## config.mk

```make
export PLATFORM = asap7
export DESIGN_NAME = bep_frame_sequencer
export DESIGN_NICKNAME = d
export VERILOG_FILES = /design/src/rtl/bep_frame_sequencer.sv
export SDC_FILE = /design/constraint.sdc
export NUM_CORES = 1
export LEC_CHECK = 0
export BUFFER_PORTS_ARGS = -buffer_cell BUFx2_ASAP7_75t_R
export CAP_MARGIN = 40
export CORE_ASPECT_RATIO = 0.9
export CORE_MARGIN = 1
export CORE_UTILIZATION = 30
export CORNER = TC
export CTS_CLUSTER_SIZE = 24
export DETAILED_ROUTE_END_ITERATION = 12
export PLACE_DENSITY = 0.53
export SYNTH_ARGS = -nofsm -noshare
export SYNTH_HDL_FRONTEND = slang
export SYNTH_SLANG_ARGS = --single-unit
```

## constraint.sdc

```tcl
# times in ps, capacitances in fF
create_clock -name clock -period 650 [get_ports clock]
set_clock_uncertainty 20 [all_clocks]
set_input_delay 32.5 -clock clock [delete_from_list [all_inputs] [get_ports clock]]
set_output_delay 32.5 -clock clock [all_outputs]
set_load 3 [all_outputs]
```

## src/rtl/bep_frame_sequencer.sv

```systemverilog
// Thermostat bus frame sequencer: preamble hunt, 160-bit field capture, valid/ready hold.
// Optional constant-field check is built when BEP_CONSTANT_CHECK_EN is defined.
//
// state   | meaning
// --------+-------------------------------------------------------------
// HUNT    | shifting bits into the 32-bit window, looking for PREAMBLE
// RECEIVE | counting the 160 frame bits, steering them into field regs
// HOLD    | frame held for the consumer, incoming bits dropped
module bep_frame_sequencer #(
    parameter logic [31:0] PREAMBLE       = 32'hFFFF_FFFE,
    parameter int unsigned TIMEOUT_CYCLES = 1024,
    parameter logic [31:0] CONSTANT_VALUE = 32'h0000_0000
) (
    input  logic        clock,
    input  logic        reset,
    input  logic        bit_in,
    input  logic        bit_valid,
    input  logic        frame_ready,
    output logic        frame_valid,
    output logic [31:0] thermostat_id,
    output logic [15:0] room_temp,
    output logic [15:0] set_temp,
    output logic [7:0]  state,
    output logic        busy,
    output logic        frame_error,
    output logic [7:0]  frame_count
);

    typedef enum logic [1:0] {
        S_HUNT    = 2'd0,
        S_RECEIVE = 2'd1,
        S_HOLD    = 2'd2
    } fsm_t;

    localparam logic [15:0] TO_LAST = 16'(TIMEOUT_CYCLES - 1);

    fsm_t        fsm_q, fsm_d;
    logic [31:0] window_q;
    logic [7:0]  bit_cnt_q;
    logic [15:0] to_cnt_q;
    logic [31:0] id_q;
    logic [15:0] room_q;
    logic [15:0] set_q;
    logic [7:0]  state_q;
    logic        frame_error_q;
    logic [7:0]  frame_count_q;

    logic [31:0] window_next;
    logic        preamble_hit;
    logic        last_bit;
    logic        timed_out;
    logic        const_bad;

    assign window_next  = {window_q[30:0], bit_in};
    assign preamble_hit = bit_valid && (window_next == PREAMBLE);
    assign last_bit     = bit_valid && (bit_cnt_q == 8'd159);
    assign timed_out    = !bit_valid && (to_cnt_q == TO_LAST);

`ifdef BEP_CONSTANT_CHECK_EN
    logic [31:0] const_q;

    always_ff @(posedge clock) begin
        if (reset) begin
            const_q <= '0;
        end else if (fsm_q == S_RECEIVE && bit_valid &&
                     bit_cnt_q >= 8'd32 && bit_cnt_q < 8'd64) begin
            const_q <= {const_q[30:0], bit_in};
        end
    end

    assign const_bad = (const_q != CONSTANT_VALUE);
`else
    localparam logic [31:0] unused_constant_value = CONSTANT_VALUE;
    assign const_bad = 1'b0;
`endif

    always_ff @(posedge clock) begin
        if (reset) begin
            fsm_q <= S_HUNT;
        end else begin
            fsm_q <= fsm_d;
        end
    end

    always_comb begin
        fsm_d = fsm_q;
        case (fsm_q)
            S_HUNT: begin
                if (preamble_hit) fsm_d = S_RECEIVE;
            end
            S_RECEIVE: begin
                if (last_bit) begin
                    fsm_d = const_bad ? S_HUNT : S_HOLD;
                end else if (timed_out) begin
                    fsm_d = S_HUNT;
                end
            end
            S_HOLD: begin
                if (frame_ready) fsm_d = S_HUNT;
            end
            default: fsm_d = S_HUNT;
        endcase
    end

    always_comb begin
        busy        = (fsm_q == S_RECEIVE);
        frame_valid = (fsm_q == S_HOLD);
    end

    always_ff @(posedge clock) begin
        if (reset) begin
            window_q      <= '0;
            bit_cnt_q     <= '0;
            to_cnt_q      <= '0;
            id_q          <= '0;
            room_q        <= '0;
            set_q         <= '0;
            state_q       <= '0;
            frame_error_q <= 1'b0;
            frame_count_q <= '0;
        end else begin
            frame_error_q <= 1'b0;
            case (fsm_q)
                S_HUNT: begin
                    if (preamble_hit) begin
                        window_q  <= '0;
                        bit_cnt_q <= '0;
                        to_cnt_q  <= '0;
                    end else if (bit_valid) begin
                        window_q <= window_next;
                    end
                end
                S_RECEIVE: begin
                    if (bit_valid) begin
                        bit_cnt_q <= bit_cnt_q + 8'd1;
                        to_cnt_q  <= '0;
                        if (bit_cnt_q >= 8'd64 && bit_cnt_q < 8'd96)
                            id_q <= {id_q[30:0], bit_in};
                        if (bit_cnt_q >= 8'd96 && bit_cnt_q < 8'd112)
                            room_q <= {room_q[14:0], bit_in};
                        if (bit_cnt_q >= 8'd112 && bit_cnt_q < 8'd128)
                            set_q <= {set_q[14:0], bit_in};
                        if (bit_cnt_q >= 8'd128 && bit_cnt_q < 8'd136)
                            state_q <= {state_q[6:0], bit_in};
                        if (last_bit) begin
                            if (const_bad) frame_error_q <= 1'b1;
                            else           frame_count_q <= frame_count_q + 8'd1;
                        end
                    end else if (timed_out) begin
                        frame_error_q <= 1'b1;
                        window_q      <= '0;
                        to_cnt_q      <= '0;
                    end else begin
                        to_cnt_q <= to_cnt_q + 16'd1;
                    end
                end
                S_HOLD: begin
                    if (frame_ready) window_q <= '0;
                end
                default: ;
            endcase
        end
    end

    assign thermostat_id = id_q;
    assign room_temp     = room_q;
    assign set_temp      = set_q;
    assign state         = state_q;
    assign frame_error   = frame_error_q;
    assign frame_count   = frame_count_q;

endmodule

```

Word level (Yosys, flattened, before mapping)
Index checks and enable logic that the tools add are counted.
- add/subtract/negate cells: 3
- $lt $le $gt $ge: 8
- equality and inequality tests: 12
- muxes and demuxes: 19
- bitwise logic cells: 1
- reduce and logical (&&, ||, !) cells: 21
- operators by type and width (kind ; count):
    $mux W31 ; 5
    $pmux W31 S3 ; 1
    $mux W16 ; 3
    $eq A32 B32 Y1 const B ; 1
    $pmux W16 S2 ; 1
    $ge A8 B7 Y1 const B ; 3
    $reduce_and A3 Y1 ; 7
    $add A16 B1 Y16 const B ; 1
    $add A8 B1 Y8 const B ; 2
    $eq A16 B10 Y1 const B ; 1
    $lt A8 B7 Y1 const B ; 2
    $lt A8 B8 Y1 const B ; 2
    $mux W8 ; 2
    $pmux W8 S2 ; 1
    $eq A8 B8 Y1 const B ; 1
    $ge A8 B8 Y1 const B ; 1
    $mux W2 ; 4
    $ne A2 B2 Y1 const B ; 4
    $logic_and A1 B1 Y1 ; 7
    $pmux W2 S3 ; 1
    $reduce_and A5 Y1 ; 1
    $ne A3 B1 Y1 const B ; 1
    $ne A3 B3 Y1 const B ; 1
    $reduce_bool A3 Y1 ; 1
    other kinds (10) ; 10
- bits in registers: 138
- output and inout port bits: 83
- logic and storage cells: 74

Depth between registers and ports, before layout
Gate-level depths: netlist of the first run.
- depth in word-level cells: 5
- gate-level depth with buffers: 8
- depth with buffers taken out: 6

Worst setup path after synthesis of the first run
Ideal clock, no wire load.
- path kind: reg-to-reg
- start: register window_q[2]
- end: register to_cnt_q[12]
- setup time: 20.2 ps
- arrival: 309.1 ps
- path slack: 300.7 ps
- cell stages (with the launch flop): 8
- buffers on the path: 1
- cells stage by stage: DFFHQNx1 OR4x1 OR5x1 OR5x2 OAI22x1 BUFx6f AO21x1 AND3x2
- longest elaborated chain between the ends: 4
- ends and longest elaborated chain (item ; RTL line ; RTL):
    start, declared ; 38 ; logic [31:0] window_q;
    start signal, assigned ; 130 ; window_q <= window_next;
    $eq A32 B32 Y1 ; 55 ; assign preamble_hit = bit_valid && (window_next == PREAMBLE);
    $logic_and A1 B1 Y1 ; 55 ;
    $ne A2 B2 Y1 (no source line) ; - ;
    $reduce_and A2 Y1 (no source line) ; - ;
    end signal, assigned ; 154 ; to_cnt_q <= to_cnt_q + 16'd1;
    end, declared ; 40 ; logic [15:0] to_cnt_q;
No other way between the ends.
A chain may end at the register's enable or synchronous reset.

Final worst setup path of the first run
- start: register to_cnt_q[0]
- end: register window_q[8]
- longest elaborated chain between the ends: 4
- ends and longest elaborated chain (item ; RTL line ; RTL):
    $eq A16 B10 Y1 ; 57 ; assign timed_out = !bit_valid && (to_cnt_q == TO_LAST);
    $logic_and A1 B1 Y1 ; 57 ;
    $ne A2 B1 Y1 (no source line) ; - ;
    $reduce_and A5 Y1 (no source line) ; - ;
No other way between the ends.

==> results.tsv, run 1 <==
metric	value	unit
outcome	finished, final reports clean	
hpwl	1100	um
yosysSeqAreaShare	47.2	%
num_rows	58	
cts_root_buffer	BUFx4	
hold_viol_final	0	
syn_nets	635	
tightest_slew	238	ps
multi_input_area	37.3	um^2
wl	1600	um
crit_cells	6	
die_w	19.8	um
clkTransAtPathRegs	16	ps
overflow	0	
area_delta_synth_final	16.7	%
rsz0062_at_grt	no	
first_global_vias	5260	
die_y	18.0	um
port_buffers	87	
r2r_start	to_cnt_q[0]$_SDFFE_PP0P_	
cp.arrival	448	ps
wl_m4	142	um
irDropWorstVdd	2.02	mV
crit_chain	OR4x1 -> NOR2x1 -> AND3x1 -> AO32x1 -> OR2x2 -> OAI22x1	
syn_area	85.2	um^2
powerDensity	5480	nW/um^2
synth_top_flop_cell	DFFHQNx1	
tritoncts	built	
fillers	1298	
wl_per_cell	1.90	um
critPathMaxStageDelay	87	ps
slew_headroom	25.6	%
drt_iter0_drc	120	
dieArea	356	um^2
top_layer	M5	
setup_tns	0	ps
min_path_type	primary input to flip-flop	
synth_area_per_cell	0.135	um^2
start_util	30.7	%
seqCellArea	40.2	um^2
grt_pass1_wl	2570	um
period_needed	394	ps
num_vias	5726	
ys_async_sr_fraction	0	%
ff2ff_path_depth	6	
setup_viol	0	
synthCells	630	
worstPathBufferInverterCount	0	
synth_xor_xnor_area_share	0.770	%
synth_adder_area_share	0	%
drv_slew	0	
wl_m3	712	um
synth_comb_area_leader	simple AND/OR/NAND/NOR gates	
grt_max_degree	87	
maxCapViolCount	0	
yosysWarnings	1	
synthSimpleGateAreaFrac	21.5	%
layout-drive-gt1-share	35.7	%
timing.rr.end	window_q[8]$_SDFFE_PP0P_	
timing.hold.ws	7.34	ps
leakage	0.0993	uW
wl_m2	706	um
critPathTopFamily	simple AND/OR/NAND/NOR gates	
ant_nets	0	
synth_cell_types	39	
fin_nets	718	
critPathLaunchType	flip-flop	
firstDrtPassIters	3	
cp_slowest_cell	OR2x2	
ys_ff_latch	138	
cts_htree_levels	4	
ctsLongestPathBuffers	2	
endpoint	window_q[8]$_SDFFE_PP0P_	
critPathMaxFanout	30	
cts_setup_buffers	0	
end_kind	flip-flop	
insertedDiodeCount	0	
required	704	ps
worstHoldStart	frame_ready	
cts_buffers	17	
fmax	2540	MHz
route.detailed.drc	0	
synth_compound_area_share	21.5	%
io_pins	88	
finalCritPeriodShare	60.6	%
cts.sinks	138	
gr-usage-all-layers	5.50	%
core-area	277	um^2
globalplace.congestion	0.530	
cp-startpoint	to_cnt_q[0]$_SDFFE_PP0P_	
rrSetupSlack	256	ps
criticalPathCategory	flip-flop to flip-flop	
viasPerCell	6.80	
clock_latency	85	ps
## worst min-delay path by stage
stage / depth (start not counted) / to / slack [ps]
2_1_floorplan: 1 / window_q[30]$_SDFFE_PP0P_ / 31
3_3_place_gp: 1 / window_q[30]$_SDFFE_PP0P_ / 33
3_5_place_dp: 1 / window_q[30]$_SDFFE_PP0P_ / 33
4_1_cts: 4 / window_q[0]$_SDFFE_PP0P_ / 0.2
5_1_grt: 6 / fsm_q[1]$_SDFFE_PP0P_ / 5
6_report: 6 / fsm_q[1]$_SDFFE_PP0P_ / 7
## layout make-up
type	count	area share, %
Sequential cell	138	40.5
Multi-Input combinational cell	350	37.5
Timing Repair Buffer	102	8.02
Clock buffer	25	5.23
Inverter	104	4.60
Tap cell	116	3.40
Clock inverter	7	0.762
## stage by stage
stage                     std cells  setup slack (ps)  util (%)  instance area (um^2)  power (uW)
after floorplan                 630               301         -                  85.2         269
after detailed placement        798               268      33.2                  92.1         270
after global placement          798               274      33.2                  92.1         270
final                           842               256      35.9                  99.5         545
after CTS                       839               259      35.6                  98.7         548
after global routing            842               244      35.9                  99.5         557
## layout by cell type, fill, tap and decap left out, types with 2 or more instances in the layout
| cell | synthesis | routed |
|---|---|---|
| AO22x1 | 2 | 2 |
| OAI22x1 | 32 | 32 |
| AND3x2 | 6 | 6 |
| AND5x1 | 2 | 2 |
| AO21x1 | 8 | 8 |
| NAND2x1 | 83 | 83 |
| OA21x2 | 9 | 9 |
| INVx1 | 103 | 102 |
| OR5x1 | 5 | 5 |
| BUFx10 | 0 | 19 |
| AND4x1 | 2 | 2 |
| OAI21x1 | 11 | 11 |
| AOI21x1 | 4 | 4 |
| OA211x2 | 78 | 78 |
| BUFx3 | 4 | 3 |
| AOI211x1 | 2 | 2 |
| OR3x1 | 21 | 21 |
| BUFx2 | 30 | 97 |
| AND3x1 | 18 | 18 |
| XNOR2x2 | 2 | 2 |
| NAND3x1 | 2 | 2 |
| OR2x2 | 14 | 14 |
| BUFx24 | 0 | 2 |
| BUFx4f | 1 | 3 |
| INVx6 | 0 | 5 |
| OR4x1 | 23 | 23 |
| NOR2x1 | 9 | 9 |
| AND4x2 | 2 | 2 |
| INVx2 | 1 | 2 |
| AND2x2 | 5 | 5 |
| DFFHQNx1 | 138 | 138 |
| BUFx16f | 0 | 2 |
## Yosys cell counts (all sizes together) (2+ instances only)
| library cell | n | share of area, % |
|---|---|---|
| AND2 | 6 | 0.68 |
| DFFHQN | 138 | 47 |
| NAND3 | 2 | 0.38 |
| OAI21 | 11 | 1.5 |
| OR2 | 14 | 1.4 |
| NAND2 | 84 | 8.7 |
| AND3 | 24 | 2.6 |
| XNOR2 | 3 | 0.58 |
| AOI21 | 4 | 0.55 |
| AOI211 | 2 | 0.41 |
| OAI22 | 32 | 5.5 |
| INV | 104 | 5.4 |
| OR4 | 23 | 2.8 |
| OR5 | 6 | 0.84 |
| OR3 | 22 | 2.3 |
| OA21 | 9 | 1.1 |
| OA211 | 78 | 11 |
| AO22 | 2 | 0.31 |
| BUF | 38 | 3.6 |
| NOR2 | 9 | 0.92 |
| AND4 | 4 | 0.51 |
| AND5 | 2 | 0.27 |
| AO21 | 8 | 0.82 |
## per-layer routing
metal / up-vias / GRT usage (%)
M1: 2317 / -
M2: 3068 / 13.6
M3: 281 / 9.82
M4: 60 / 2.10
M5: 0 / 1.58
M6: 0 / 0
M7: - / 0
## registers in the layout, summed over array words and instances (netlist names)
| signal | count |
|---|---|
| fsm_q | 2 |
| thermostat_id | 32 |
| set_temp | 16 |
| room_temp | 16 |
| bit_cnt_q | 8 |
| frame_count | 8 |
| state | 8 |
| frame_error | 1 |
| window_q | 31 |
| to_cnt_q | 16 |
## tightest hold or removal path: stages
cell and delay (ps):
BUFx2 13, BUFx2 19, BUFx2 18, OR3x1 15
OA21x2 17, NOR2x1 8
## power breakdown
| group | total (uW) | internal [uW] | switching, uW | leakage [uW] |
|---|---|---|---|---|
| Clock | 282 | 173 | 109 | 0.00877 |
| Sequential | 253 | 252 | 0.315 | 0.0302 |
| Combinational | 10.5 | 2.88 | 7.53 | 0.0603 |
| Total | 545 | 428 | 117 | 0.0993 |
## logic make-up after synthesis
| group | after synthesis |
|---|---|
| AOI/OAI and AO/OA | 149 |
| DFF | 138 |
| and+or+nand+nor | 197 |
| buffers and inverters | 142 |
| xor gates and xnor gates | 4 |
## repair_timing
| action | CTS | global route |
|---|---|---|
| hold endpoints to repair | 9 | 1 |
| gates resized for setup | 0 | 0 |
| hold buffers | 9 | 1 |
No activity file was read; power rests on OpenSTA's default activity.
==> run 2: changes to the inputs <==
Clock period 650 ps to 380 ps, I/O delays scaled along.
==> results.tsv, run 2 (synthesized netlist as in run 1, its figures left out) <==
metric	value	unit	change
clkTransAtPathRegs	15	ps	about the same
ant_nets	0		unchanged
power_frac_clock	52.1	%	+0.4 points
gr-usage-all-layers	5.64	%	+0.15 points
die_w	19.8	um	unchanged
num_vias	5854		+2.2%
total_power	941	uW	+73%
tritoncts	built		
critPathLaunchType	flip-flop		
drt_iter0_drc	177		+48%
grt_max_degree	70		-20%
maxCapViolCount	0		unchanged
cellInternalPower	749	uW	+75%
critPathMaxFanout	11		-63%
insertedDiodeCount	0		unchanged
mostFrequentLayoutCells	DFFHQNx1, INVx1, BUFx2, NAND2x1, OA211x2		
swShare	20.4	%	-1.0 points
area_delta_synth_final	18.7	%	
layout_commonest_cell	DFFHQNx1		
rsz0062_at_grt	no		
period_needed	365	ps	-29.2 ps
outcome	finished, final reports clean		
criticalPathCategory	flip-flop to flip-flop		
grt_pass1_wl	2630	um	+2.7%
required	431	ps	-273 ps
powerDensity	9310	nW/um^2	+70%
hpwl	1120	um	+2.1%
layout-drive-gt1-share	37.5	%	+1.8 points
seq_power_share	46.0	%	-0.4 points
tightest_slew	135	ps	-103 ps
drv_slew	0		unchanged
first_global_vias	5468		+4.0%
num_rows	58		unchanged
fmax	2740	MHz	+8.0%
postCtsResizedCells	0		unchanged
wl_per_cell	1.88	um	-1.2%
route.detailed.drc	0		unchanged
finalCritPeriodShare	96.0	%	+35 points
clock_latency	84	ps	about the same
io_pins	88		unchanged
overflow	0		unchanged
cts.sinks	138		unchanged
hold_viol_final	0		unchanged
fin_nets	739		+2.9%
p_comb_share	1.9	%	about the same
firstDrtPassIters	3		unchanged
cts_root_buffer	BUFx4		
port_buffers	87		unchanged
leakage	0.103	uW	+3.6%
setup_tns	0	ps	unchanged
cts_htree_levels	4		unchanged
die_y	18.0	um	unchanged
ctsLongestPathBuffers	2		unchanged
core-area	277	um^2	unchanged
slew_headroom	57.7	%	+32 points
wl	1620	um	+1.3%
irDropWorstVdd	3.23	mV	+60%
cts_buffers	17		unchanged
switching_power	192	uW	+64%
largest_reg_flops	32		unchanged
end_kind	flip-flop		
fillers	1270		-2.2%
min_path_type	primary input to flip-flop		
viasPerCell	6.78		-0.25%
cp.arrival	415	ps	-32 ps
dieArea	356	um^2	unchanged
start_util	30.7	%	unchanged
globalplace.congestion	0.543		+2.4%
setup_viol	0		unchanged
[run 2: cell types whose count changed in the layout (fill, tap and decap cells not counted), sizes merged]
| cell | previous run | this run |
|---|---|---|
| BUF | 127 | 150 |
| INV | 111 | 109 |
[run 2: final timing paths]
| path | startpoint | end | slack [ps] | depth (start not counted) |
|---|---|---|---|---|
| setup / recovery | window_q[15]$_SDFFE_PP0P_ | to_cnt_q[15]$_SDFFE_PP0P_ | 15 | 6 |
| setup reg to reg | window_q[15]$_SDFFE_PP0P_ | to_cnt_q[15]$_SDFFE_PP0P_ | 15 | 6 |
| hold / removal | bit_in | set_temp[0]$_SDFFE_PP0P_ | 2 | 4 |
| hold reg to reg | window_q[30]$_SDFFE_PP0P_ | window_q[30]$_SDFFE_PP0P_ | 34 | 1 |
[run 2: power groups by stage]
stage               Sequential (uW)  Clock, uW  Combinational (uW)
detailed placement              446          0                16.6
floorplan                       446          0                14.3
global route                    432        511                19.4
finish                          433        490                18.3
CTS                             433        498                18.5
global placement                446          0                16.4
[run 2: per-stage QoR]
| step | cells | utilization (%) | hold slack [ps] | setup WS, ps | area [um^2] |
|---|---|---|---|---|---|
| finish | 863 | 36.5 | 1.89 | 15.3 | 101 |
| CTS | 863 | 36.5 | 0.899 | 16.1 | 101 |
| global route | 863 | 36.5 | 0.210 | 4.52 | 101 |
| detailed placement | 819 | 34.0 | 33.7 | 17.2 | 94.2 |
| global placement | 819 | 34.0 | 33.7 | 22.0 | 94.2 |
| floorplan | 630 | - | 21.8 | 30.7 | 85.2 |
[run 2: timing repair]
action / CTS / global route
setup buffers: 0 / 0
setup endpoints to repair: 0 / 0
hold endpoints to repair: 13 / 0
hold buffers: 12 / 0
[run 2: critical path: stages, from the launching register on]
cell and delay [ps]:
DFFHQNx1 54, OR4x1 43, OR5x1 48, OR5x2 68
OAI22x1 56, AND3x1 39, OA21x2 22
[run 2: per-layer routing]
metal  wire length (um)  share of wire, %  vias to the layer above  GRT usage, %
M7                    0                 0                        -             0
M6                    0                 0                        0             0
M5                   46               2.8                        0          1.57
M4                  113               7.0                       59          2.04
M3                  726                45                      217          10.1
M2                  737                45                     3219          14.1
M1                    -                 -                     2359             -
[run 2: area by class of cell]
cell class | instances | area [um^2] | area share (%)
Sequential cell | 138 | 40.2 | 39.8
Inverter | 104 | 4.58 | 4.53
Multi-Input combinational cell | 350 | 37.3 | 36.9
Timing Repair Buffer | 123 | 9.55 | 9.44
Clock inverter | 5 | 0.423 | 0.418
Clock buffer | 27 | 5.63 | 5.57
Tap cell | 116 | 3.38 | 3.35
